File: config.mk
export PLATFORM = ihp-sg13g2
export DESIGN_NAME = instr_prefetch_buffer
export DESIGN_NICKNAME = d
export VERILOG_FILES = /design/src/rtl/instr_prefetch_buffer.sv
export SDC_FILE = /design/constraint.sdc
export NUM_CORES = 1
export LEC_CHECK = 0
export BUFFER_PORTS_ARGS = -buffer_cell sg13g2_buf_2
export CAP_MARGIN = 5
export CORE_UTILIZATION = 27
export CTS_CLUSTER_SIZE = 4
export DETAILED_ROUTE_END_ITERATION = 8
export HOLD_SLACK_MARGIN = 0.05
export PLACE_DENSITY = 0.54
export SETUP_SLACK_MARGIN = 0.02
export SYNTH_ARGS = -nofsm -noshare
export SYNTH_HDL_FRONTEND = slang
export SYNTH_SLANG_ARGS = --single-unit
export TNS_END_PERCENT = 20
File: constraint.sdc
create_clock -name clk -period 1.9 [get_ports clk]
set_clock_uncertainty 0.2 [all_clocks]
set_input_delay 0.57 -clock clk [delete_from_list [all_inputs] [get_ports clk]]
set_output_delay 0.57 -clock clk [all_outputs]
set_load 0.01 [all_outputs]
File: src/rtl/instr_prefetch_buffer.sv
// ---------------------------------------------------------------------------
// instr_prefetch_buffer
//
// Instruction prefetcher placed in front of the CPU instruction port. It
// issues pipelined Avalon-MM reads for sequential words, buffers the returned
// words in an in-order FIFO and presents instruction + PC to the consumer
// over a valid/ready handshake. A redirect flushes the FIFO, restarts fetch
// at the new PC and discards every response still in flight.
//
// Parameters:
//   DEPTH     FIFO entries and maximum outstanding reads (power of two, >=2)
//   RESET_PC  first fetch address after reset
//
// Ports:
//   clk, rst                 clock; asynchronous active-low reset
//   redirect, redirect_pc    flush and restart fetch at redirect_pc & ~3
//   out_valid/out_ready      consumer handshake
//   out_instr, out_pc        word at the FIFO head and its address
//   mem_address, mem_read    Avalon read request (held while waitrequest)
//   mem_waitrequest          agent stall
//   mem_readdatavalid/data   in-order read responses
//   mem_byteenable           constant 4'b1111
//
// Optional feature macro: PREFETCH_BYPASS_EN
//   When defined, a response arriving while the FIFO is empty (and nothing
//   is being dropped or redirected) is presented combinationally in the same
//   cycle; it is consumed without a FIFO write when out_ready is high.
// ---------------------------------------------------------------------------
module instr_prefetch_buffer #(
    parameter int unsigned DEPTH    = 4,
    parameter logic [31:0] RESET_PC = 32'h0000_0000
) (
    input  logic        clk,
    input  logic        rst,
    input  logic        redirect,
    input  logic [31:0] redirect_pc,
    output logic        out_valid,
    input  logic        out_ready,
    output logic [31:0] out_instr,
    output logic [31:0] out_pc,
    output logic [31:0] mem_address,
    output logic        mem_read,
    input  logic        mem_waitrequest,
    input  logic        mem_readdatavalid,
    input  logic [31:0] mem_readdata,
    output logic [3:0]  mem_byteenable
);

    localparam int unsigned AW = $clog2(DEPTH);
    localparam int unsigned CW = AW + 1;

    logic [31:0]   fifo_q [DEPTH];
    logic [AW-1:0] rd_ptr;
    logic [AW-1:0] wr_ptr;
    logic [CW-1:0] count;
    logic [CW-1:0] outstanding;
    logic [CW-1:0] drop;
    logic [31:0]   fetch_pc;
    logic [31:0]   out_pc_q;
    // A redirect that lands on a stalled request is parked here until the
    // old request is accepted, so the Avalon address stays stable.
    logic [31:0]   redir_pc;
    logic          redir_pend;

    logic          credit_ok;
    logic          accept;
    logic          rsp;
    logic          rsp_keep;
    logic          bypass;
    logic          bypass_take;
    logic          push;
    logic          pop;
    logic          consume;
    logic [CW-1:0] out_nxt;
    logic [31:0]   new_pc;

    assign new_pc = {redirect_pc[31:2], 2'b00};

    // Responses decrement outstanding while pushing, so occupancy+outstanding
    // bounds the FIFO fill and a full FIFO can never receive a response.
    assign credit_ok = ({1'b0, count} + {1'b0, outstanding}) < (CW + 1)'(DEPTH);

    assign mem_read       = rst & (credit_ok | redir_pend);
    assign mem_address    = fetch_pc;
    assign mem_byteenable = 4'b1111;

    assign accept   = mem_read & ~mem_waitrequest;
    assign rsp      = mem_readdatavalid;
    assign rsp_keep = rsp & (drop == '0) & ~redirect;
    assign out_nxt  = outstanding + CW'(accept) - CW'(rsp);

`ifdef PREFETCH_BYPASS_EN
    assign bypass      = (count == '0) & rsp_keep;
    assign bypass_take = bypass & out_ready;
    assign out_instr   = (count == '0) ? mem_readdata : fifo_q[rd_ptr];
`else
    assign bypass      = 1'b0;
    assign bypass_take = 1'b0;
    assign out_instr   = fifo_q[rd_ptr];
`endif

    assign out_valid = (count != '0) | bypass;
    assign out_pc    = out_pc_q;
    assign push      = rsp_keep & ~bypass_take;
    assign pop       = (count != '0) & out_ready & ~redirect;
    assign consume   = pop | bypass_take;

    always_ff @(posedge clk) begin
        if (push) begin
            fifo_q[wr_ptr] <= mem_readdata;
        end
    end

    always_ff @(posedge clk or negedge rst) begin
        if (!rst) begin
            rd_ptr      <= '0;
            wr_ptr      <= '0;
            count       <= '0;
            outstanding <= '0;
            drop        <= '0;
            fetch_pc    <= RESET_PC;
            out_pc_q    <= RESET_PC;
            redir_pc    <= RESET_PC;
            redir_pend  <= 1'b0;
        end else begin
            outstanding <= out_nxt;
            if (redirect) begin
                rd_ptr   <= '0;
                wr_ptr   <= '0;
                count    <= '0;
                // Every read issued up to and including this cycle is stale.
                drop     <= out_nxt;
                out_pc_q <= new_pc;
                if (mem_read && mem_waitrequest) begin
                    redir_pend <= 1'b1;
                    redir_pc   <= new_pc;
                end else begin
                    redir_pend <= 1'b0;
                    fetch_pc   <= new_pc;
                end
            end else begin
                if (push) begin
                    wr_ptr <= wr_ptr + AW'(1);
                end
                if (pop) begin
                    rd_ptr <= rd_ptr + AW'(1);
                end
                count <= count + CW'(push) - CW'(pop);
                if (consume) begin
                    out_pc_q <= out_pc_q + 32'd4;
                end
                // The parked stale request joins the drop count once accepted.
                drop <= drop - CW'(rsp && (drop != '0)) + CW'(accept && redir_pend);
                if (accept) begin
                    if (redir_pend) begin
                        fetch_pc   <= redir_pc;
                        redir_pend <= 1'b0;
                    end else begin
                        fetch_pc <= fetch_pc + 32'd4;
                    end
                end
            end
        end
    end

    // A response with nothing outstanding is an interconnect protocol error.
    always_ff @(posedge clk) begin
        if (rst) begin
            rsp_without_read: assert (!(mem_readdatavalid && (outstanding == '0)));
        end
    end

endmodule

==> reports/metrics.csv, run 1 <==
metric,value,unit
fillers,4735,
routed_wl,48.4,mm
place_ws,-0.204,ns
grt_pass1_vias,9217,
violations,fanout limit,
rsz0062_at_grt,yes,
taps,0,
gp_congestion,0.536,
gr-total-overflow,0,
synth_area_leaders,"dfrbpq_1, mux2_1, mux4_1",
routedWlPerCell,33.7,um
drv_cap,0,
min_period,1.83,ns
slew_violations,0,
n_antenna_cell,0,
hold_class,reg2reg,
grt_first_pass_wirelength,70.6,mm
hold_viol,0,
top_usage_layer,Metal2,
antenna_found_initial,0,
ys_ff_latch,232,
p_per_area,732,nW/um2
use_metal2,0.152,
syn_area_per_cell,21.2,um2
ys_types,36,
num_vias,8474,
setup_slack,0.0700,ns
clkLatencyLatePin,0.32,ns
drv_fanout,1,
grtUsageTotal,0.0643,
worstSetupEndpointType,primary output,
cts_max_level,4,
syn_to_final_growth,33.7,%
drt_pass1_iterations,4,
fin_cells,1436,
path_clk_slew,0.02,ns
required,1.13,ns
finalCritPeriodShare,0.963,
yosys_warnings,1,
postSynthCellCount,989,
crit_type,reg2out,
synth_area,21000,um2
synth_top_area_share,0.541,
cts_tree,done,
grt_max_degree,17,
core-area,76800,um2
setup_viol,0,
finalInstanceArea,28100,um2
dieArea,98500,um2
arrival,1.06,ns
dp_hpwl,36.8,mm
place_inst,1345,
ys_seq_area_frac,0.541,
drt_iter0_drc,391,
initial_core_util,0.273,
vias_per_cell,5.90,
yosys.area.top_type,dfrbpq_1,
ir_drop,7870,uV
drc,0,
final_cell_mix,"dfrbpq_1, buf_2, mux2_1, tiehi, buf_1",
cts.sinks,232,
grtUsagemetal3,0.108,
leakage,3.27,uW
cts_made_buffers,75,
tightest_slew,0.291,ns
startpoint_type,flip-flop,
layout-drive-gt1-share,0.224,
placed_area,24100,um2
num_rows,73,
grt_use_metal4,0.000563,
clockRootBuffer,buf_16,
io_pins,172,
die_h,314,um
slew_headroom,0.884,
final_antenna_net_count,0,
cp_max_fo,8,
max_freq,546,MHz
dieWidth,314,um
final_core_util,0.365,
status,finished with violations,
cts_buffer_depth,3,
final_common_cell,dfrbpq_1,
fin_nets,1502,
numPortBuffers,161,
==> cell usage after synthesis <==
library cell,n
nand3b_1,4
and4_1,5
xor2_1,21
o21ai_1,76
a21oi_2,1
inv_2,1
buf_1,43
nand2_1,73
and2_1,12
inv_1,35
nor4_1,4
buf_8,5
buf_2,26
xnor2_1,34
mux2_1,168
nand4_1,21
a21o_1,11
a21oi_1,41
nor3_1,13
or2_1,3
mux4_1,32
a22oi_1,9
and3_1,6
or3_1,3
nor3_2,1
nand2b_1,8
nor4_2,5
tielo,1
nand3_1,36
nor2b_1,5
tiehi,1
dfrbpq_1,232
nor2_2,1
nor2_1,36
buf_4,13
a221oi_1,3
==> critical path, stage by stage, from the launching register on <==
cell	delay, ns
dfrbpq_2	0.20
buf_8	0.10
buf_16	0.09
mux4_1	0.25
buf_2	0.10
==> metrics by stage <==
| stage | power [uW] | hold WS (ns) | setup TNS [ns] |
|---|---|---|---|
| 2_1_floorplan | 10800 | 0.0770 | 0 |
| 3_3_place_gp | 12100 | 0.0930 | -2.04 |
| 3_5_place_dp | 12200 | 0.0957 | -2.47 |
| 4_1_cts | 20600 | 0.103 | 0 |
| 5_1_grt | 21300 | 0.114 | -0.350 |
| 6_report | 20500 | 0.102 | 0 |
==> layer usage <==
layer,routed length (um),vias to the layer above
Metal1,-,4459
Metal2,25400,3930
Metal3,22300,85
Metal4,678,0
Metal5,0,-
==> worst paths after layout <==
kind | start | end | slack (ns) | depth (start not counted)
worst max-delay path | rd_ptr[0] | out_instr[10] | 0.07 | 4
worst max register to register | mem_address[5] | mem_address[16] | 0.17 | 7
max in group asynchronous | rst | out_pc[6] | 0.45 | 5
worst min register to register | redir_pc[17] | redir_pc[17] | 0.10 | 2
min in group asynchronous | rst | out_pc[28] | 0.43 | 2
worst min-delay path | redir_pc[17] | redir_pc[17] | 0.10 | 2
==> sequential cells by signal (all words and copies together) (netlist names) <==
register and flops:
redir_pend 1, rd_ptr 2, wr_ptr 2, drop 3, out_pc 30, outstanding 3, count 3, fifo_q 128
redir_pc 30, mem_address 30
==> area by class of cell <==
type	count	area (um2)	area share
flip-flops and latches	232	11400	0.405
multi-input cells	632	8560	0.305
clock buffers	81	3670	0.131
repair buffers	319	3260	0.116
tie cells	136	987	0.0352
inverters	36	203	0.00724
==> timing repair <==
action / 4_1_cts / 5_1_grt
hold buffers: 0 / 0
pin swaps: 0 / 6
setup buffers: 1 / 9
endpoints found under the setup margin: 30 / 41
resized for setup: 17 / 11
==> logic make-up (layout without fill, tap and decap cells) <==
| family | after synthesis | in the layout | synth area share |
|---|---|---|---|
| AND/OR/NAND/NOR | 236 | 236 | 0.102 |
| buffers and inverters | 123 | 436 | 0.0501 |
| multiplexers | 200 | 200 | 0.203 |
| other | 2 | 136 | 0.000692 |
| AO/OA/AOI/OAI | 141 | 141 | 0.0646 |
| flip-flops | 232 | 232 | 0.541 |
| XOR/XNOR | 55 | 55 | 0.0380 |
==> power by group <==
part	internal [uW]	switching [uW]	total, uW
clock network	6160	2180	8340
registers	8280	576	8860
logic	1810	1520	3330
total	16300	4280	20500
Note: power is estimated with default switching activity, not from simulation.
==> inputs of run 2 (changes only) <==
--- a/config.mk
+++ b/config.mk
@@ -8,6 +8,7 @@
 export BUFFER_PORTS_ARGS = -buffer_cell sg13g2_buf_2
 export CAP_MARGIN = 5
 export CORE_UTILIZATION = 27
+export CTS_BUF_LIST = sg13g2_buf_8
 export CTS_CLUSTER_SIZE = 4
 export DETAILED_ROUTE_END_ITERATION = 8
 export HOLD_SLACK_MARGIN = 0.05
==> run 2 against run 1 <==
  * The flow still finishes with violations (fanout limit)
  * Via count grew 0.61%
  * Combinational power hardly changed
  * Sequential cell count is the same
  * Clock power fell by 43%
  * Worst setup slack worse by 0.0086 ns
  * Non-clock buffer count decreased by 2
  * Final area fell by 6.4%
  * Die area is the same
  * Worst hold slack about the same
  * Global-route usage is 0.052 points lower
  * First-iteration DRC count decreased by 13%
  * Fmax fell by 0.47%
  * Critical path type unchanged
  * Largest power group unchanged
==> reports/metrics.csv, run 2 (synthesis results as in run 1) <==
metric,value,unit
hold_class,reg2reg,
drv_fanout,1,
routed_wl,48.1,mm
drv_cap,0,
slew_violations,0,
dieWidth,314,um
worstSetupEndpointType,primary output,
layout-drive-gt1-share,0.222,
dieArea,98500,um2
cts_buffer_depth,3,
gp_congestion,0.536,
syn_to_final_growth,25.2,%
violations,fanout limit,
routedWlPerCell,33.6,um
vias_per_cell,5.95,
gr-total-overflow,0,
clockRootBuffer,buf_8,
max_freq,544,MHz
drc,0,
grt_max_degree,17,
status,finished with violations,
final_cell_mix,"dfrbpq_1, buf_2, mux2_1, tiehi, buf_8",
final_common_cell,dfrbpq_1,
numPortBuffers,161,
drt_pass1_iterations,4,
p_seq_frac,0.523,
crit_type,reg2out,
multi_input_area,8560,um2
seq_area,11400,um2
clockPowerShare,0.281,
leakage,3.32,uW
taps,0,
grt_pass1_vias,9163,
startpoint_type,flip-flop,
pwr-share-comb,0.197,
drt_iter0_drc,339,
final_antenna_net_count,0,
tightest_slew,0.292,ns
cts_hold_buf,0,
antenna_found_initial,0,
io_pins,172,
p_int,13200,uW
regMostFlops,fifo_q,
grtUsageTotal,0.0638,
dp_hpwl,36.8,mm
p_sw,3730,uW
grt_first_pass_wirelength,70.4,mm
core-area,76800,um2
n_antenna_cell,0,
hold_viol,0,
cp_max_fo,8,
rsz0062_at_grt,yes,
num_vias,8526,
cts.sinks,232,
min_period,1.84,ns
num_rows,73,
cts_made_buffers,75,
die_h,314,um
initial_core_util,0.273,
path_clk_slew,0.03,ns
setup_viol,0,
required,1.13,ns
arrival,1.07,ns
p_per_area,644,nW/um2
clkLatencyLatePin,0.34,ns
switching_share,0.220,
final.setup.tns,0,ns
cts_max_level,4,
ir_drop,8530,uV
finalCritPeriodShare,0.968,
fillers,4892,
hold_slack,0.102,ns
largest_reg_flops,128,
fin_nets,1500,
cts_tree,done,
slew_headroom,0.884,
[run 2: worst max-delay path, cell delays in order (launching register included)]
cell and delay [ns]:
dfrbpq_2 0.20, buf_8 0.10, buf_16 0.09, mux4_1 0.25, buf_2 0.10
[run 2: worst paths after layout]
check	to	startpoint	slack, ns	depth (start not counted)
worst min-delay path	redir_pc[17]	redir_pc[17]	0.10	2
worst max-delay path	out_instr[10]	rd_ptr[0]	0.06	4
worst max register to register	out_pc[27]	out_pc[2]	0.17	9
worst min register to register	redir_pc[17]	redir_pc[17]	0.10	2
max in group asynchronous	out_pc[11]	rst	0.47	5
min in group asynchronous	out_pc[28]	rst	0.41	2
[run 2: area by class of cell]
| cell class | count | area share |
|---|---|---|
| multi-input combinational | 632 | 0.326 |
| clock buffer | 81 | 0.0727 |
| tie | 136 | 0.0376 |
| sequential | 232 | 0.433 |
| timing repair buffer | 317 | 0.124 |
| inverter | 36 | 0.00759 |
[run 2: timing repair]
action	CTS	global route
setup endpoints to repair	32	37
setup buffers	1	7
pin swaps	0	5
resized for setup	18	8
[run 2: power by group through the flow]
stage | sequential [uW] | clock (uW) | combinational [uW]
2_1_floorplan | 8740 | 0 | 2110
3_3_place_gp | 8870 | 0 | 3260
3_5_place_dp | 8890 | 0 | 3290
4_1_cts | 8850 | 4830 | 3360
5_1_grt | 8950 | 5100 | 3660
6_report | 8840 | 4750 | 3330
[run 2: per-layer routing]
metal,GRT usage,vias up,wire length [um]
Metal5,0,-,7
Metal4,0,2,1090
Metal3,0.107,126,22300
Metal2,0.152,3941,24700
Metal1,-,4457,-
[run 2: through the flow]
| step | cell area, um2 | setup slack [ns] | std cells | power, uW | utilization |
|---|---|---|---|---|---|
| 2_1_floorplan | 22000 | 0.0896 | 1123 | 10800 | - |
| 3_3_place_gp | 24100 | -0.203 | 1345 | 12100 | 0.314 |
| 3_5_place_dp | 24100 | -0.204 | 1345 | 12200 | 0.314 |
| 4_1_cts | 26200 | 0.00207 | 1427 | 17000 | 0.340 |
| 5_1_grt | 26300 | -0.0527 | 1434 | 17700 | 0.342 |
| 6_report | 26300 | 0.0615 | 1434 | 16900 | 0.342 |
==> inputs of run 3 (changes only) <==
--- a/config.mk
+++ b/config.mk
@@ -7,12 +7,12 @@
 export LEC_CHECK = 0
 export BUFFER_PORTS_ARGS = -buffer_cell sg13g2_buf_2
 export CAP_MARGIN = 5
-export CORE_UTILIZATION = 27
+export CORE_UTILIZATION = 25
 export CTS_BUF_LIST = sg13g2_buf_8
 export CTS_CLUSTER_SIZE = 4
 export DETAILED_ROUTE_END_ITERATION = 8
 export HOLD_SLACK_MARGIN = 0.05
-export PLACE_DENSITY = 0.54
+export PLACE_DENSITY = 0.51
 export SETUP_SLACK_MARGIN = 0.02
 export SYNTH_ARGS = -nofsm -noshare
 export SYNTH_HDL_FRONTEND = slang
==> run 3 against run 2 <==
  * The run still ends with fanout limit unresolved
  * Global-route usage shrank 0.29 points
  * Cell count increased by 0.28%
  * Sequential power shrank 0.5%
  * Worst hold slack improved by 0.0030 ns
  * First-iteration DRC count is 5.0% higher
  * Critical path depth unchanged
  * Sequential cell count is the same
  * Die area up 7.1%
  * Non-clock buffer count up 4
  * Power is 0.24% higher
  * Largest power group unchanged
==> reports/metrics.csv, run 3 (synthesis results as in run 1) <==
metric,value,unit
status,finished with violations,
violations,fanout limit,
num_vias,8537,
slew_headroom,0.895,
grt_first_pass_wirelength,73.2,mm
final_cell_mix,"dfrbpq_1, buf_2, mux2_1, tiehi",
routed_wl,49.0,mm
numPortBuffers,161,
cts_tree,done,
grt_use_metal4,0.000361,
cp_max_fo,8,
finalPower,17000,uW
dp_hpwl,37.7,mm
path_clk_slew,0.03,ns
final_common_cell,dfrbpq_1,
taps,0,
hold_class,reg2reg,
worstSetupEndpointType,primary output,
drc,0,
setup_slack,0.0539,ns
min_period,1.85,ns
grtUsagemetal3,0.106,
switching_share,0.223,
fillers,5401,
cts_made_buffers,75,
clkLatencyLatePin,0.34,ns
dieArea,105000,um2
routedWlPerCell,34.1,um
placed_area,24100,um2
crit_type,reg2out,
drt_iter0_drc,356,
tightest_slew,0.262,ns
drv_cap,0,
n_antenna_cell,0,
core-area,83200,um2
dieWidth,325,um
use_metal2,0.140,
setup_viol,0,
final_core_util,0.315,
rsz0062_at_grt,yes,
gr-total-overflow,0,
grt_pass1_vias,9500,
drv_fanout,1,
cts_buffer_depth,3,
clockRootBuffer,buf_8,
finalInstanceArea,26200,um2
fin_nets,1504,
p_seq_frac,0.519,
cts.sinks,232,
drt_pass1_iterations,4,
top_usage_layer,Metal2,
vias_per_cell,5.94,
startpoint_type,flip-flop,
cts_max_level,4,
clockPowerShare,0.282,
r2r_cells,8,
gp_congestion,0.536,
p_int,13200,uW
required,1.13,ns
layout-drive-gt1-share,0.220,
regMostFlops,fifo_q,
syn_to_final_growth,24.8,%
hold_viol,0,
arrival,1.08,ns
ir_drop,10700,uV
hold_path_depth,2,
leakage,3.72,uW
io_pins,172,
antenna_found_initial,0,
pwr-share-comb,0.199,
initial_core_util,0.252,
finalCritPeriodShare,0.972,
slew_violations,0,
largest_reg_flops,128,
grtUsageTotal,0.0609,
p_sw,3780,uW
grt_max_degree,17,
place_ws,-0.208,ns
p_per_area,647,nW/um2
num_rows,76,
die_h,325,um
max_freq,542,MHz
final_antenna_net_count,0,
-- run 3: cell types whose count changed in the layout (fill, tap and decap cells not counted) --
cell and change:
buf_8 -4, buf_1 +10, dfrbpq_1 -3, buf_16 -1, dfrbpq_2 +3, buf_2 +2, buf_4 -3
-- run 3: final cells by class --
| cell class | count | area [um2] | area share |
|---|---|---|---|
| clock buffers | 81 | 1910 | 0.0729 |
| multi-input cells | 632 | 8560 | 0.327 |
| flip-flops and latches | 232 | 11400 | 0.434 |
| inverters | 36 | 200 | 0.00762 |
| tie cells | 136 | 987 | 0.0377 |
| repair buffers | 321 | 3160 | 0.121 |
-- run 3: per-stage QoR --
step | TNS, ns | hold slack (ns) | cells
detailed placement | -2.52 | 0.0955 | 1348
finish | 0 | 0.104 | 1438
global route | -0.220 | 0.115 | 1438
global placement | -2.92 | 0.0917 | 1348
CTS | -0.000756 | 0.103 | 1431
floorplan | 0 | 0.0770 | 1123
-- run 3: path summary, 6_finish.rpt --
check	startpoint	end	slack [ns]
worst max-delay path	rd_ptr[0]	out_instr[1]	0.05
worst min-delay path	redir_pc[23]	redir_pc[23]	0.10
worst max register to register	mem_address[17]	mem_address[20]	0.14
worst min register to register	redir_pc[23]	redir_pc[23]	0.10
max in group asynchronous	rst	out_pc[31]	0.41
min in group asynchronous	rst	mem_address[12]	0.50
-- run 3: per-layer routing --
metal   routed length (um)  share of wire
Metal2               24600           0.50
Metal3               23600           0.48
Metal4                 790          0.016
Metal5                  24        0.00049
-- run 3: critical path: stages, from the launching register on --
cell and delay [ns]:
dfrbpq_2 0.20, buf_16 0.09, buf_8 0.09, mux4_1 0.26
buf_2 0.10
-- run 3: repair_timing --
action / 4_1_cts / 5_1_grt
setup buffers: 2 / 7
resized for setup: 17 / 5
pin swaps: 3 / 6
setup endpoints to repair: 32 / 37
hold buffers: 0 / 0
-- run 3: power groups by stage --
stage | sequential (uW) | combinational, uW | clock [uW]
3_5_place_dp | 8850 | 3350 | 0
3_3_place_gp | 8840 | 3320 | 0
6_report | 8800 | 3380 | 4780
5_1_grt | 8900 | 3730 | 5100
2_1_floorplan | 8740 | 2110 | 0
4_1_cts | 8800 | 3420 | 4840
